File: src/rtl/mac_seq_ctrl_pkg.sv
// Shared types and latency constants for the multiply-accumulate sequencer.
package mac_seq_ctrl_pkg;

    localparam int ADDR_W  = 9;
    localparam int CNT_W   = 16;
    localparam int MUL_LAT = 6;
    localparam int ADD_LAT = 2;
    localparam int RD_LAT  = 1;

    typedef enum logic [2:0] {
        IDLE   = 3'd0,
        COEF   = 3'd1,
        STREAM = 3'd2,
        DRAIN  = 3'd3,
        FLUSH  = 3'd4
    } state_t;

    // first: beat belongs to pass 0; last: beat belongs to the final pass.
    typedef struct packed {
        logic              vld;
        logic [ADDR_W-1:0] addr;
        logic              first;
        logic              last;
    } tag_t;

endpackage

File: src/rtl/mac_seq_ctrl_tag_delay.sv
// Fixed-depth shift register of beat tags; 'any' flags a valid tag in flight.
module mac_seq_ctrl_tag_delay
    import mac_seq_ctrl_pkg::*;
#(
    parameter int DEPTH = 1
) (
    input  logic clk,
    input  logic rst,
    input  tag_t din,
    output tag_t dout,
    output logic any
);

    tag_t stg [DEPTH];

    always_ff @(posedge clk or posedge rst) begin
        if (rst) begin
            for (int i = 0; i < DEPTH; i++) stg[i] <= '0;
        end else begin
            stg[0] <= din;
            for (int i = 1; i < DEPTH; i++) stg[i] <= stg[i-1];
        end
    end

    always_comb begin
        any = 1'b0;
        for (int i = 0; i < DEPTH; i++) any = any | stg[i].vld;
    end

    assign dout = stg[DEPTH-1];

endmodule

File: src/rtl/mac_seq_ctrl.sv
// Sequencer for the dense-dense MAC datapath: one coefficient beat plus cfg_rows
// data beats per pass, with BRAM/adder strobes derived from a tag pipeline.
module mac_seq_ctrl #(
    parameter int ADDR_W  = 9,
    parameter int CNT_W   = 16,
    parameter int MUL_LAT = 6,
    parameter int ADD_LAT = 2,
    parameter int RD_LAT  = 1
) (
    input  logic              clk,
    input  logic              rst,
    input  logic              start,
    input  logic [ADDR_W:0]   cfg_rows,
    input  logic [CNT_W-1:0]  cfg_passes,
    input  logic              in_valid,
    output logic              in_ready,
    output logic              coef_load,
    output logic              rd_en,
    output logic [ADDR_W-1:0] rd_addr,
    output logic              acc_bypass,
    output logic              wr_en,
    output logic [ADDR_W-1:0] wr_addr,
    output logic              out_valid,
    output logic [ADDR_W-1:0] out_addr,
    output logic [CNT_W-1:0]  pass_idx,
    output logic              busy,
    output logic              done
);
    import mac_seq_ctrl_pkg::*;

    // Below this many rows the next pass would read an element before its write lands.
    localparam logic [ADDR_W:0] DRAIN_ROWS = (ADDR_W+1)'(ADD_LAT + RD_LAT + 1);

    state_t            state, next_state;
    logic [ADDR_W:0]   rows_q;
    logic [CNT_W-1:0]  passes_q;
    logic [ADDR_W-1:0] elem_q;
    logic [CNT_W-1:0]  pass_q;
    logic              done_q;

    tag_t in_tag, rd_tag, byp_tag, wr_tag;
    logic rd_any, byp_any, wr_any, pipe_any;
    logic accept, last_elem, last_pass, cfg_zero, start_ok, flush_end, pass_adv;

    assign accept    = in_valid && in_ready;
    assign last_elem = ({1'b0, elem_q} == rows_q - 1'b1);
    assign last_pass = (pass_q == passes_q - 1'b1);
    assign cfg_zero  = (cfg_rows == '0) || (cfg_passes == '0);
    assign start_ok  = (state == IDLE) && start && !done_q;
    assign pipe_any  = rd_any || byp_any || wr_any;
    assign flush_end = wr_tag.vld && wr_tag.last && ({1'b0, wr_tag.addr} == rows_q - 1'b1);
    assign pass_adv  = (next_state == COEF) && ((state == STREAM) || (state == DRAIN));

    always_ff @(posedge clk or posedge rst) begin
        if (rst) state <= IDLE;
        else     state <= next_state;
    end

    always_comb begin
        next_state = state;
        case (state)
            IDLE:   if (start_ok && !cfg_zero) next_state = COEF;
            COEF:   if (accept) next_state = STREAM;
            STREAM: if (accept && last_elem) begin
                        if (last_pass)                next_state = FLUSH;
                        else if (rows_q < DRAIN_ROWS) next_state = DRAIN;
                        else                          next_state = COEF;
                    end
            DRAIN:  if (!pipe_any) next_state = COEF;
            FLUSH:  if (flush_end) next_state = IDLE;
            default: next_state = IDLE;
        endcase
    end

    always_comb begin
        in_ready  = (state == COEF) || (state == STREAM);
        coef_load = (state == COEF) && in_valid;
        busy      = (state != IDLE);
    end

    always_ff @(posedge clk or posedge rst) begin
        if (rst) begin
            rows_q   <= '0;
            passes_q <= '0;
            elem_q   <= '0;
            pass_q   <= '0;
            done_q   <= 1'b0;
        end else begin
            done_q <= (start_ok && cfg_zero) || ((state == FLUSH) && flush_end);
            if (start_ok && !cfg_zero) begin
                rows_q   <= cfg_rows;
                passes_q <= cfg_passes;
                pass_q   <= '0;
            end
            if ((state == COEF) && accept)
                elem_q <= '0;
            else if ((state == STREAM) && accept)
                elem_q <= last_elem ? '0 : elem_q + 1'b1;
            if (pass_adv)
                pass_q <= pass_q + 1'b1;
            else if ((state == FLUSH) && flush_end)
                pass_q <= '0;
        end
    end

    always_comb begin
        in_tag.vld   = (state == STREAM) && accept;
        in_tag.addr  = elem_q;
        in_tag.first = (pass_q == '0);
        in_tag.last  = last_pass;
    end

    // Chained taps: read strobe, adder operand select, then write strobe.
    mac_seq_ctrl_tag_delay #(.DEPTH(MUL_LAT - RD_LAT)) u_rd_dly (
        .clk(clk), .rst(rst), .din(in_tag), .dout(rd_tag), .any(rd_any));
    mac_seq_ctrl_tag_delay #(.DEPTH(RD_LAT)) u_byp_dly (
        .clk(clk), .rst(rst), .din(rd_tag), .dout(byp_tag), .any(byp_any));
    mac_seq_ctrl_tag_delay #(.DEPTH(ADD_LAT)) u_wr_dly (
        .clk(clk), .rst(rst), .din(byp_tag), .dout(wr_tag), .any(wr_any));

    assign rd_en      = rd_tag.vld;
    assign rd_addr    = rd_tag.addr;
    assign acc_bypass = byp_tag.vld && byp_tag.first;
    assign wr_en      = wr_tag.vld;
    assign wr_addr    = wr_tag.addr;
    assign out_valid  = wr_tag.vld && wr_tag.last;
    assign out_addr   = wr_tag.addr;
    assign pass_idx   = pass_q;
    assign done       = done_q;

endmodule

File: config.mk
export PLATFORM = asap7
export DESIGN_NAME = mac_seq_ctrl
export DESIGN_NICKNAME = d
export VERILOG_FILES = /design/src/rtl/mac_seq_ctrl_pkg.sv /design/src/rtl/mac_seq_ctrl_tag_delay.sv /design/src/rtl/mac_seq_ctrl.sv
export SDC_FILE = /design/constraint.sdc
export NUM_CORES = 1
export LEC_CHECK = 0
export BUFFER_PORTS_ARGS = -buffer_cell BUFx2_ASAP7_75t_R
export CAP_MARGIN = 20
export CORE_MARGIN = 1.2
export CORE_UTILIZATION = 40
export CORNER = TC
export CTS_BUF_LIST = BUFx8_ASAP7_75t_R
export DETAILED_ROUTE_END_ITERATION = 6
export PLACE_DENSITY = 0.7
export SLEW_MARGIN = 25
export SYNTH_ARGS = -nofsm -noshare
export SYNTH_HDL_FRONTEND = slang
export SYNTH_SLANG_ARGS = --single-unit
File: constraint.sdc
# times in ps, capacitances in fF
create_clock -name clk -period 470 [get_ports clk]
set_clock_uncertainty 15 [all_clocks]
set_input_delay 23.5 -clock clk [delete_from_list [all_inputs] [get_ports clk]]
set_output_delay 23.5 -clock clk [all_outputs]
set_load 10 [all_outputs]
Word-level counts from Yosys, hierarchy flattened. Index checks and enable logic that the tools add are counted. W data, S select, Z words.

Register bits: 149. Bits of input ports: 30. Output and inout bits: 51. Word-level logic and storage cells: 97.

$add $sub $neg: 4. Order comparisons: 1. Equality and inequality tests: 8. Mux-type cells: 14. Bitwise logic cells: 5. Reduce and logical (&&, ||, !) cells: 29.

Operators by type and width (number): $mux W16 (3); $logic_not A16 Y1 (2); $mux W9 (3); $eq A9 B10 Y1 (2); $mux W3 (6); $add A16 B1 Y16 const B (1); $eq A16 B16 Y1 (1); $sub A16 B1 Y16 const B (1); $pmux W3 S5 (1); $logic_and A1 B1 Y1 (14); $logic_not A10 Y1 (1); $lt A10 B3 Y1 const B (1); $sub A10 B1 Y10 const B (1); $add A9 B1 Y9 const B (1); $eq A3 B1 Y1 const B (2); $eq A3 B2 Y1 const B (2); $logic_or A1 B1 Y1 (6); $reduce_bool A3 Y1 (2); $or A1 B1 Y1 (5); $eq A3 B3 Y1 const B (1); $logic_not A3 Y1 (1); $logic_not A1 Y1 (2); $mux W2 (1); $reduce_bool A2 Y1 (1).

Logic depth before layout (Yosys ltp). Gate-level depths: netlist of the first run.

Depth after elaboration: 11. Depth in mapped cells: 13.

By module. From an unflattened synthesis of the first run, not the netlist that was laid out.

Cells, all modules: 688. Area total of the unflattened synthesis: 106.186 um^2.

By module, submodules not included: mac_seq_ctrl (times used 1, cells an instance 462, area each 62.446 um^2, seq. area each 20.849 um^2); mac_seq_ctrl_tag_delay at u_rd_dly (times used 1, cells an instance 136, area each 26.506 um^2, seq. area each 22.745 um^2); mac_seq_ctrl_tag_delay at u_wr_dly (times used 1, cells an instance 63, area each 11.620 um^2, seq. area each 9.098 um^2); mac_seq_ctrl_tag_delay at u_byp_dly (times used 1, cells an instance 27, area each 5.613 um^2, seq. area each 4.549 um^2).

Least setup slack after synthesis of the first run. Ideal clock, no wire load.

Path kind: reg-to-reg. Start: register pass_q[5] (netlist: pass_idx[5]). End: register pass_q[7] (netlist: pass_idx[7]). Library setup time: 28.2 ps. Arrival time: 396.9 ps. Data required time: 426.8 ps. Path slack: 30.0 ps. Cell stages (with the launch flop): 13. Path buffers: 3. Clock period less this slack: 440.0 ps. Cells stage by stage: DFFASRHQNx1 BUFx2 INVx1 AND5x1 AOI221x1 AOI221x1 AND4x1 NAND2x1 AO221x1 BUFx6f BUFx3 AO21x1 OAI21x1.

Word-level cells in the longest chain between the ends: 7. Elaborated cells between the ends (all ways): 9. Classes of those cells: add/sub: 1; eq/ne: 2; mux: 4; reduce/logical: 2.

RTL lines: from (decl) (line mac_seq_ctrl.sv:38) `logic [CNT_W-1:0] pass_q;`; from (signal assigned) (line mac_seq_ctrl.sv:100) `pass_q <= pass_q + 1'b1;`; $eq A16 B16 Y1 (line mac_seq_ctrl.sv:47) `assign last_pass = (pass_q == passes_q - 1'b1);`; $mux W3 (line mac_seq_ctrl.sv:65) `if (last_pass) next_state = FLUSH;`; $mux W3 (line mac_seq_ctrl.sv:64) `STREAM: if (accept && last_elem) begin`; $pmux W3 S5 (line mac_seq_ctrl.sv:61) `case (state)`; $eq A3 B1 Y1 (line mac_seq_ctrl.sv:52) `assign pass_adv = (next_state == COEF) && ((state == STREAM) || (state == DRAIN));`; $logic_and A1 B1 Y1 (line mac_seq_ctrl.sv:52); $reduce_bool A3 Y1 (no source line) or $mux W16 (tied branches).

Several ways; a longest one is shown, not always the timed one. A chain may end at the register's enable or synchronous reset.

Worst setup path in the final report of the first run.
Start: register rows_q[2]. End: register pass_q[3] (netlist: pass_idx[3]).

Word-level cells in the longest chain between the ends: 8. Elaborated cells between the ends (all ways): 17. Classes of those cells: add/sub: 1; order compare: 1; eq/ne: 3; mux: 7; reduce/logical: 5.

RTL lines: from (decl) (line mac_seq_ctrl.sv:35) `logic [ADDR_W:0] rows_q;`; from (signal assigned) (line mac_seq_ctrl.sv:91) `rows_q <= cfg_rows;`; $sub A10 B1 Y10 or $lt A10 B3 Y1 (tied branches) (line mac_seq_ctrl.sv:46, mac_seq_ctrl.sv:51, mac_seq_ctrl.sv:66); $eq A9 B10 Y1, or another cell as far along (line mac_seq_ctrl.sv:51) `assign flush_end = wr_tag.vld && wr_tag.last && ({1'b0, wr_tag.addr} == rows_q - 1'b1);`; $logic_and A1 B1 Y1, or another cell as far along (line mac_seq_ctrl.sv:51); $mux W3 (on tied branches) (line mac_seq_ctrl.sv:70, mac_seq_ctrl.sv:64); $pmux W3 S5 (line mac_seq_ctrl.sv:61); $eq A3 B1 Y1 (line mac_seq_ctrl.sv:52); $logic_and A1 B1 Y1 (line mac_seq_ctrl.sv:52); $reduce_bool A3 Y1 (no source line) or $mux W16 (tied branches).

Several ways; a longest one is shown, not always the timed one.

==> results of run 1 <==
==> final timing paths <==
kind                                  start                to  slack [ps]
min in group asynchronous               rst  u_rd_dly.dout[1]          15
setup / recovery                  rows_q[2]       pass_idx[3]          17
max in group asynchronous               rst         elem_q[4]         289
hold reg to reg            u_rd_dly.stg[46]  u_rd_dly.stg[34]          26
hold / removal                cfg_passes[8]       passes_q[8]         0.9
setup reg to reg                  rows_q[2]       pass_idx[3]          17
==> synth_stat cells, drive strengths merged, types with 15 or more instances <==
library cell  number  area, um2
DFFASRHQN        149       56.5
INV              138       6.04
BUF               61       5.25
NAND2             36       3.21
AO21              32       2.80
OA21              31       3.16
OAI21             27       3.15
AND3              25       2.30
XNOR2             24       3.88
OR3               23       2.03
AND4              22       2.25
XOR2              17       2.73
OR2               15       1.31
==> state kept, by name, summed over array words and instances (netlist names) <==
name,count
rows_q,10
done,1
pass_idx,16
elem_q,9
u_wr_dly.dout,11
u_rd_dly.dout,12
u_byp_dly.dout,11
state,3
passes_q,16
u_wr_dly.stg,11
u_byp_dly.any,1
u_rd_dly.stg,48
==> power groups by stage <==
stage                     Sequential (uW)  Combinational, uW  Clock (uW)
final                                 628                708         299
after global routing                  637                739         313
after CTS                             629                707         302
after detailed placement              637                695           0
after global placement                635                691           0
after floorplan                       617                650           0
==> area by class of cell <==
class	instances	area [um2]	share of cell area, %
Multi-Input combinational cell	328	36.4	28.6
Inverter	138	6.08	4.78
Tie cell	149	6.52	5.13
Clock inverter	11	1.12	0.883
Sequential cell	149	56.5	44.4
Clock buffer	20	3.50	2.75
Timing Repair Buffer	171	13.6	10.7
Tap cell	118	3.44	2.71
==> through the flow <==
step           util (%)  hold WS (ps)  power (uW)  instance area, um2  worst slack, ps
2_1_floorplan         -          19.2        1270                 111             27.6
4_1_cts            49.1        0.0916        1640                 126             21.8
3_3_place_gp       45.7          22.5        1330                 117             25.7
5_1_grt            49.6         0.126        1690                 127             1.86
6_report           49.6         0.945        1630                 127             16.8
3_5_place_dp       45.7          23.4        1330                 117             22.1
==> kinds of logic (layout without fill, tap and decap cells) <==
group	Yosys count	in the layout	share of synthesized area [%]
buf+inv	199	340	10.8
simple gates	172	172	16.2
flops	149	149	54.2
compound gates	115	115	12.4
xor+xnor	41	41	6.34
other cells	1	149	0.0420
==> layout by cell type, fill, tap and decap left out, drive strengths merged <==
cell type / synthesis / final
AND2: 12 / 12
AND3: 25 / 25
AND4: 22 / 22
AND5: 13 / 13
AO21: 32 / 32
AO221: 1 / 1
AOI21: 5 / 5
AOI211: 6 / 6
AOI221: 3 / 3
BUF: 61 / 191
CKINVDC: 0 / 1
DFFASRHQN: 149 / 149
INV: 138 / 148
NAND2: 36 / 36
NAND3: 2 / 2
NOR2: 7 / 7
NOR3: 6 / 6
OA21: 31 / 31
OA211: 6 / 6
OA221: 1 / 1
OAI21: 27 / 27
OAI22: 3 / 3
OR2: 15 / 15
OR3: 23 / 23
OR4: 9 / 9
OR5: 2 / 2
TIEHI: 1 / 149
XNOR2: 24 / 24
XOR2: 17 / 17
==> tightest hold or removal path, cell delays in order <==
cell and delay [ps]:
BUFx2 15, BUFx2 18, BUFx2 17, OA21x2 22
==> per-layer routing <==
metal | vias to the layer above | wire [um] | global-route usage (%)
M7 | - | 0 | 0
M6 | 0 | 0 | 0
M5 | 0 | 46 | 1.92
M4 | 55 | 144 | 1.87
M3 | 329 | 920 | 13.0
M2 | 3873 | 776 | 16.6
M1 | 2546 | - | -
==> repair_timing <==
action / in CTS / in global routing
hold buffers: 58 / 4
setup buffers: 0 / 0
endpoints found under the hold margin: 48 / 4
==> flow_summary.json, run 1 <==
{
  "async_reset_ff_share_pct": 100,
  "pin_count": 81,
  "fin_setup_tns_ps": 0,
  "overflow": 0,
  "htreeDepth": 4,
  "fin_nets": 984,
  "syn2layout_area_growth_pct": 22.1,
  "route.antenna.remaining_nets": 0,
  "finalNonFillerCells": 1084,
  "post-route-period-util_pct": 96.4,
  "dp.cells": 989,
  "ys_ff_latch": 149,
  "cts-root-buf": "BUFx8",
  "drt_first_pass_iters": 4,
  "rsz0062_at_grt": "no",
  "cap_violations": 0,
  "drc": 0,
  "slew-limit-headroom_pct": 63.9,
  "grt_max_degree": 131,
  "tritoncts": "done",
  "period_needed_ps": 453,
  "worst_pin_slew_ps": 116,
  "rows": 59,
  "path_depth": 10,
  "critPathRequiredTime_ps": 511,
  "path_cells": "AND4x1 -> BUFx3 -> XNOR2x2 -> OR3x1 -> AOI221x1 -> OA221x2 -> AND4x1 -> AOI21x1 -> NAND2x2 -> OAI22x1",
  "syn_area_per_cell_um2": 0.154,
  "power.switching_uw": 655,
  "leakagePower_uw": 0.0845,
  "design.core.area_um2": 256,
  "arrival_ps": 494,
  "cp_slowest_cell": "AND4x1",
  "cts.repair.resized": 0,
  "antenna_cells": 0,
  "cp_top_family": "simple AND/OR/NAND/NOR gates",
  "clock-sinks": 149,
  "endpoint_kind": "flip-flop",
  "syn_area_um2": 104,
  "clk_pin_slew_worst_paths_ps": 18,
  "netlist_instances": 677,
  "dp_hpwl_mm": 1.34,
  "grt_pass1_vias": 6192,
  "r2r_cells": 10,
  "p_clk_share_pct": 18.3,
  "vias_per_cell": 6.28,
  "clock.fmax_ghz": 2.21,
  "final_max_slew_viol_count": 0,
  "setup_violations": 0,
  "max_stage_delay_ps": 65,
  "drtIter0Drc": 160,
  "netSwitchingFraction_pct": 40.1,
  "die_width_um": 18.5,
  "min_path_type": "primary input to flip-flop",
  "grt_pass1_wl_mm": 3.05,
  "criticalPathCategory": "flip-flop to flip-flop",
  "insertion_delay_ps": 66,
  "hold_viol": 0,
  "outcome": "complete, no violations",
  "ys_seq_area_share_pct": 54.2,
  "crit_buf_inv": 1,
  "powerDensity_nw_per_um2": 12900,
  "yosysWarnings": 1,
  "start_util_pct": 40.6,
  "timing.critical_path.from_type": "flip-flop",
  "die_h_um": 18.5,
  "totalWireLength_mm": 1.89,
  "hold_depth": 4,
  "synth_flop_cell": "DFFASRHQNx1",
  "synthDistinctLibCells": 37,
  "ctsLongestPathBuffers": 2,
  "p_seq_share_pct": 38.4,
  "p_int_uw": 980,
  "vias": 6803,
  "place.gp.congestion": 0.546,
  "dieArea_um2": 344,
  "path_max_fanout": 16,
  "wl_per_cell_um": 1.74,
  "layout-drive-gt1-share_pct": 32.2,
  "ir_worst_vdd_mv": 6.20,
  "fillerInstances": 1303,
  "numCtsBuffers": 17,
  "crit_top_cell": "AND4x1",
  "port_buffers": 80,
  "grtUsageTotal_pct": 6.78,
  "p_comb_share_pct": 43.3
}
Note: power is estimated with default switching activity, not from simulation.
==> inputs of run 2 (changes only) <==
--- a/config.mk
+++ b/config.mk
@@ -7,12 +7,14 @@
 export LEC_CHECK = 0
 export BUFFER_PORTS_ARGS = -buffer_cell BUFx2_ASAP7_75t_R
 export CAP_MARGIN = 20
+export CELL_PAD_IN_SITES_DETAIL_PLACEMENT = 1
+export CELL_PAD_IN_SITES_GLOBAL_PLACEMENT = 1
 export CORE_MARGIN = 1.2
 export CORE_UTILIZATION = 40
 export CORNER = TC
 export CTS_BUF_LIST = BUFx8_ASAP7_75t_R
 export DETAILED_ROUTE_END_ITERATION = 6
-export PLACE_DENSITY = 0.7
+export PLACE_DENSITY = 0.8
 export SLEW_MARGIN = 25
 export SYNTH_ARGS = -nofsm -noshare
 export SYNTH_HDL_FRONTEND = slang
==> run 2 against run 1 <==
Against the previous run: clock power is 2% higher; count of clock-buffer cells in the layout is 1 lower; critical path type unchanged; register-to-register slack better by 6 ps; worst setup slack better by 6.2 ps; maximum frequency is 1.4% higher; power is 1.2% higher; combinational power is 2% higher; hold slack better by 3.0 ps.
==> flow_summary.json, run 2 (same netlist as run 1, synthesis figures left out) <==
{
  "clock.fmax_ghz": 2.24,
  "holdPathEnd": "passes_q[4]",
  "place.gp.congestion": 0.557,
  "min_path_type": "primary input to flip-flop",
  "port_buffers": 80,
  "wl_m4_um": 165,
  "postCtsSetupBuffers": 0,
  "fin_nets": 987,
  "max_stage_delay_ps": 64,
  "overflow": 0,
  "cts_hold_buf": 60,
  "vias_per_cell": 6.29,
  "routed.top_layer": "M5",
  "cp_slowest_cell": "AND4x1",
  "cap_violations": 0,
  "die_width_um": 18.5,
  "slew-limit-headroom_pct": 43.7,
  "syn2layout_area_growth_pct": 22.0,
  "insertion_delay_ps": 64,
  "crit_buf_inv": 1,
  "crit-reg2reg-launch": "rows_q[2]",
  "leakagePower_uw": 0.0838,
  "powerDensity_nw_per_um2": 13000,
  "path_depth": 10,
  "antenna_cells": 0,
  "rsz0062_at_grt": "no",
  "path_cells": "AND4x1 -> BUFx3 -> XNOR2x2 -> OR3x1 -> AOI221x1 -> OA221x2 -> AND4x1 -> AOI21x1 -> NAND2x2 -> OAI22x1",
  "dr_wl_m3_mm": 1.07,
  "hold_depth": 4,
  "fin_util_pct": 49.6,
  "setup_violations": 0,
  "design.core.area_um2": 256,
  "hold_viol": 0,
  "fin_setup_tns_ps": 0,
  "hold_start": "cfg_passes[4]",
  "largest_reg_flops": 48,
  "worst_pin_slew_ps": 180,
  "numCtsBuffers": 17,
  "post-route-period-util_pct": 95.1,
  "drt_first_pass_iters": 4,
  "wl_m2_um": 793,
  "ir_worst_vdd_mv": 6.07,
  "path_max_fanout": 16,
  "outcome": "complete, no violations",
  "die_h_um": 18.5,
  "totalWireLength_mm": 2.07,
  "clock-sinks": 149,
  "criticalPathCategory": "flip-flop to flip-flop",
  "grt_pass1_wl_mm": 3.33,
  "layout_common_cells": "149 x DFFASRHQNx1, 149 x TIEHIx1, 142 x BUFx2",
  "vias": 6841,
  "r2r_cells": 10,
  "arrival_ps": 488,
  "htreeDepth": 4,
  "start_util_pct": 40.6,
  "layout-drive-gt1-share_pct": 32.4,
  "rows": 59,
  "critPathRequiredTime_ps": 511,
  "grtUsageTotal_pct": 7.52,
  "endpoint_kind": "flip-flop",
  "drtIter0Drc": 129,
  "tritoncts": "done",
  "drc": 0,
  "dp_hpwl_mm": 1.48,
  "period_needed_ps": 447,
  "timing.critical_path.from_type": "flip-flop",
  "cts.repair.resized": 0,
  "reg2reg_slack_ps": 23,
  "final_max_slew_viol_count": 0,
  "grt_max_degree": 64,
  "cts-root-buf": "BUFx8",
  "crit_top_cell": "AND4x1",
  "wl_per_cell_um": 1.90,
  "dieArea_um2": 344,
  "grt_pass1_vias": 6457,
  "pin_count": 81,
  "timing.rr.end": "pass_idx[3]",
  "top_register": "u_rd_dly.stg",
  "route.antenna.remaining_nets": 0,
  "cp_top_family": "simple AND/OR/NAND/NOR gates",
  "ctsLongestPathBuffers": 2,
  "clk_pin_slew_worst_paths_ps": 17
}
[run 2: changes by cell type in the layout (fill, tap and decap cells not counted), sizes merged]
| cell | before | now |
|---|---|---|
| BUF | 191 | 193 |
| CKINVDC | 1 | 2 |
| INV | 148 | 149 |
[run 2: power by group]
group          leakage [uW]  internal (uW)  switching (uW)
clock network       0.00598            151             154
registers            0.0248            530            94.2
logic                0.0531            299             425
total                0.0838            981             673
[run 2: layer usage]
layer	track usage (%)	up-vias
M3	15.3	315
M2	17.6	3925
M5	1.95	0
M6	0	0
M7	0	-
M4	1.95	48
M1	-	2553
[run 2: worst max path at each step]
stage                      from          end  slack (ps)
global placement      rows_q[3]  pass_idx[0]          25
detailed placement  passes_q[3]  pass_idx[4]          21
floorplan                   rst         done          28
global route          rows_q[3]  pass_idx[2]           7
finish                rows_q[2]  pass_idx[3]          23
CTS                 passes_q[3]  pass_idx[5]          22
[run 2: tightest hold or removal path, stage by stage]
cell    delay, ps
BUFx2          15
BUFx2          18
BUFx2          18
OA21x2         22
[run 2: area by class of cell]
class | count | area (um2)
Tap cell | 118 | 3.44
Clock inverter | 13 | 1.63
Tie cell | 149 | 6.52
Inverter | 138 | 6.08
Multi-Input combinational cell | 328 | 36.4
Clock buffer | 19 | 3.32
Fill cell | 1678 | 129
Timing Repair Buffer | 174 | 13.2
Sequential cell | 149 | 56.5
[run 2: stage by stage]
stage / cell area, um2 / hold WS (ps) / setup slack (ps) / instances / total power (uW)
3_3_place_gp: 118 / 31.8 / 25.0 / 994 / 1340
2_1_floorplan: 111 / 19.2 / 27.6 / 825 / 1270
3_5_place_dp: 118 / 32.2 / 21.4 / 994 / 1340
4_1_cts: 127 / 0.553 / 22.5 / 1086 / 1660
5_1_grt: 127 / 0.298 / 6.91 / 1088 / 1710
6_report: 127 / 3.91 / 23.0 / 1088 / 1650
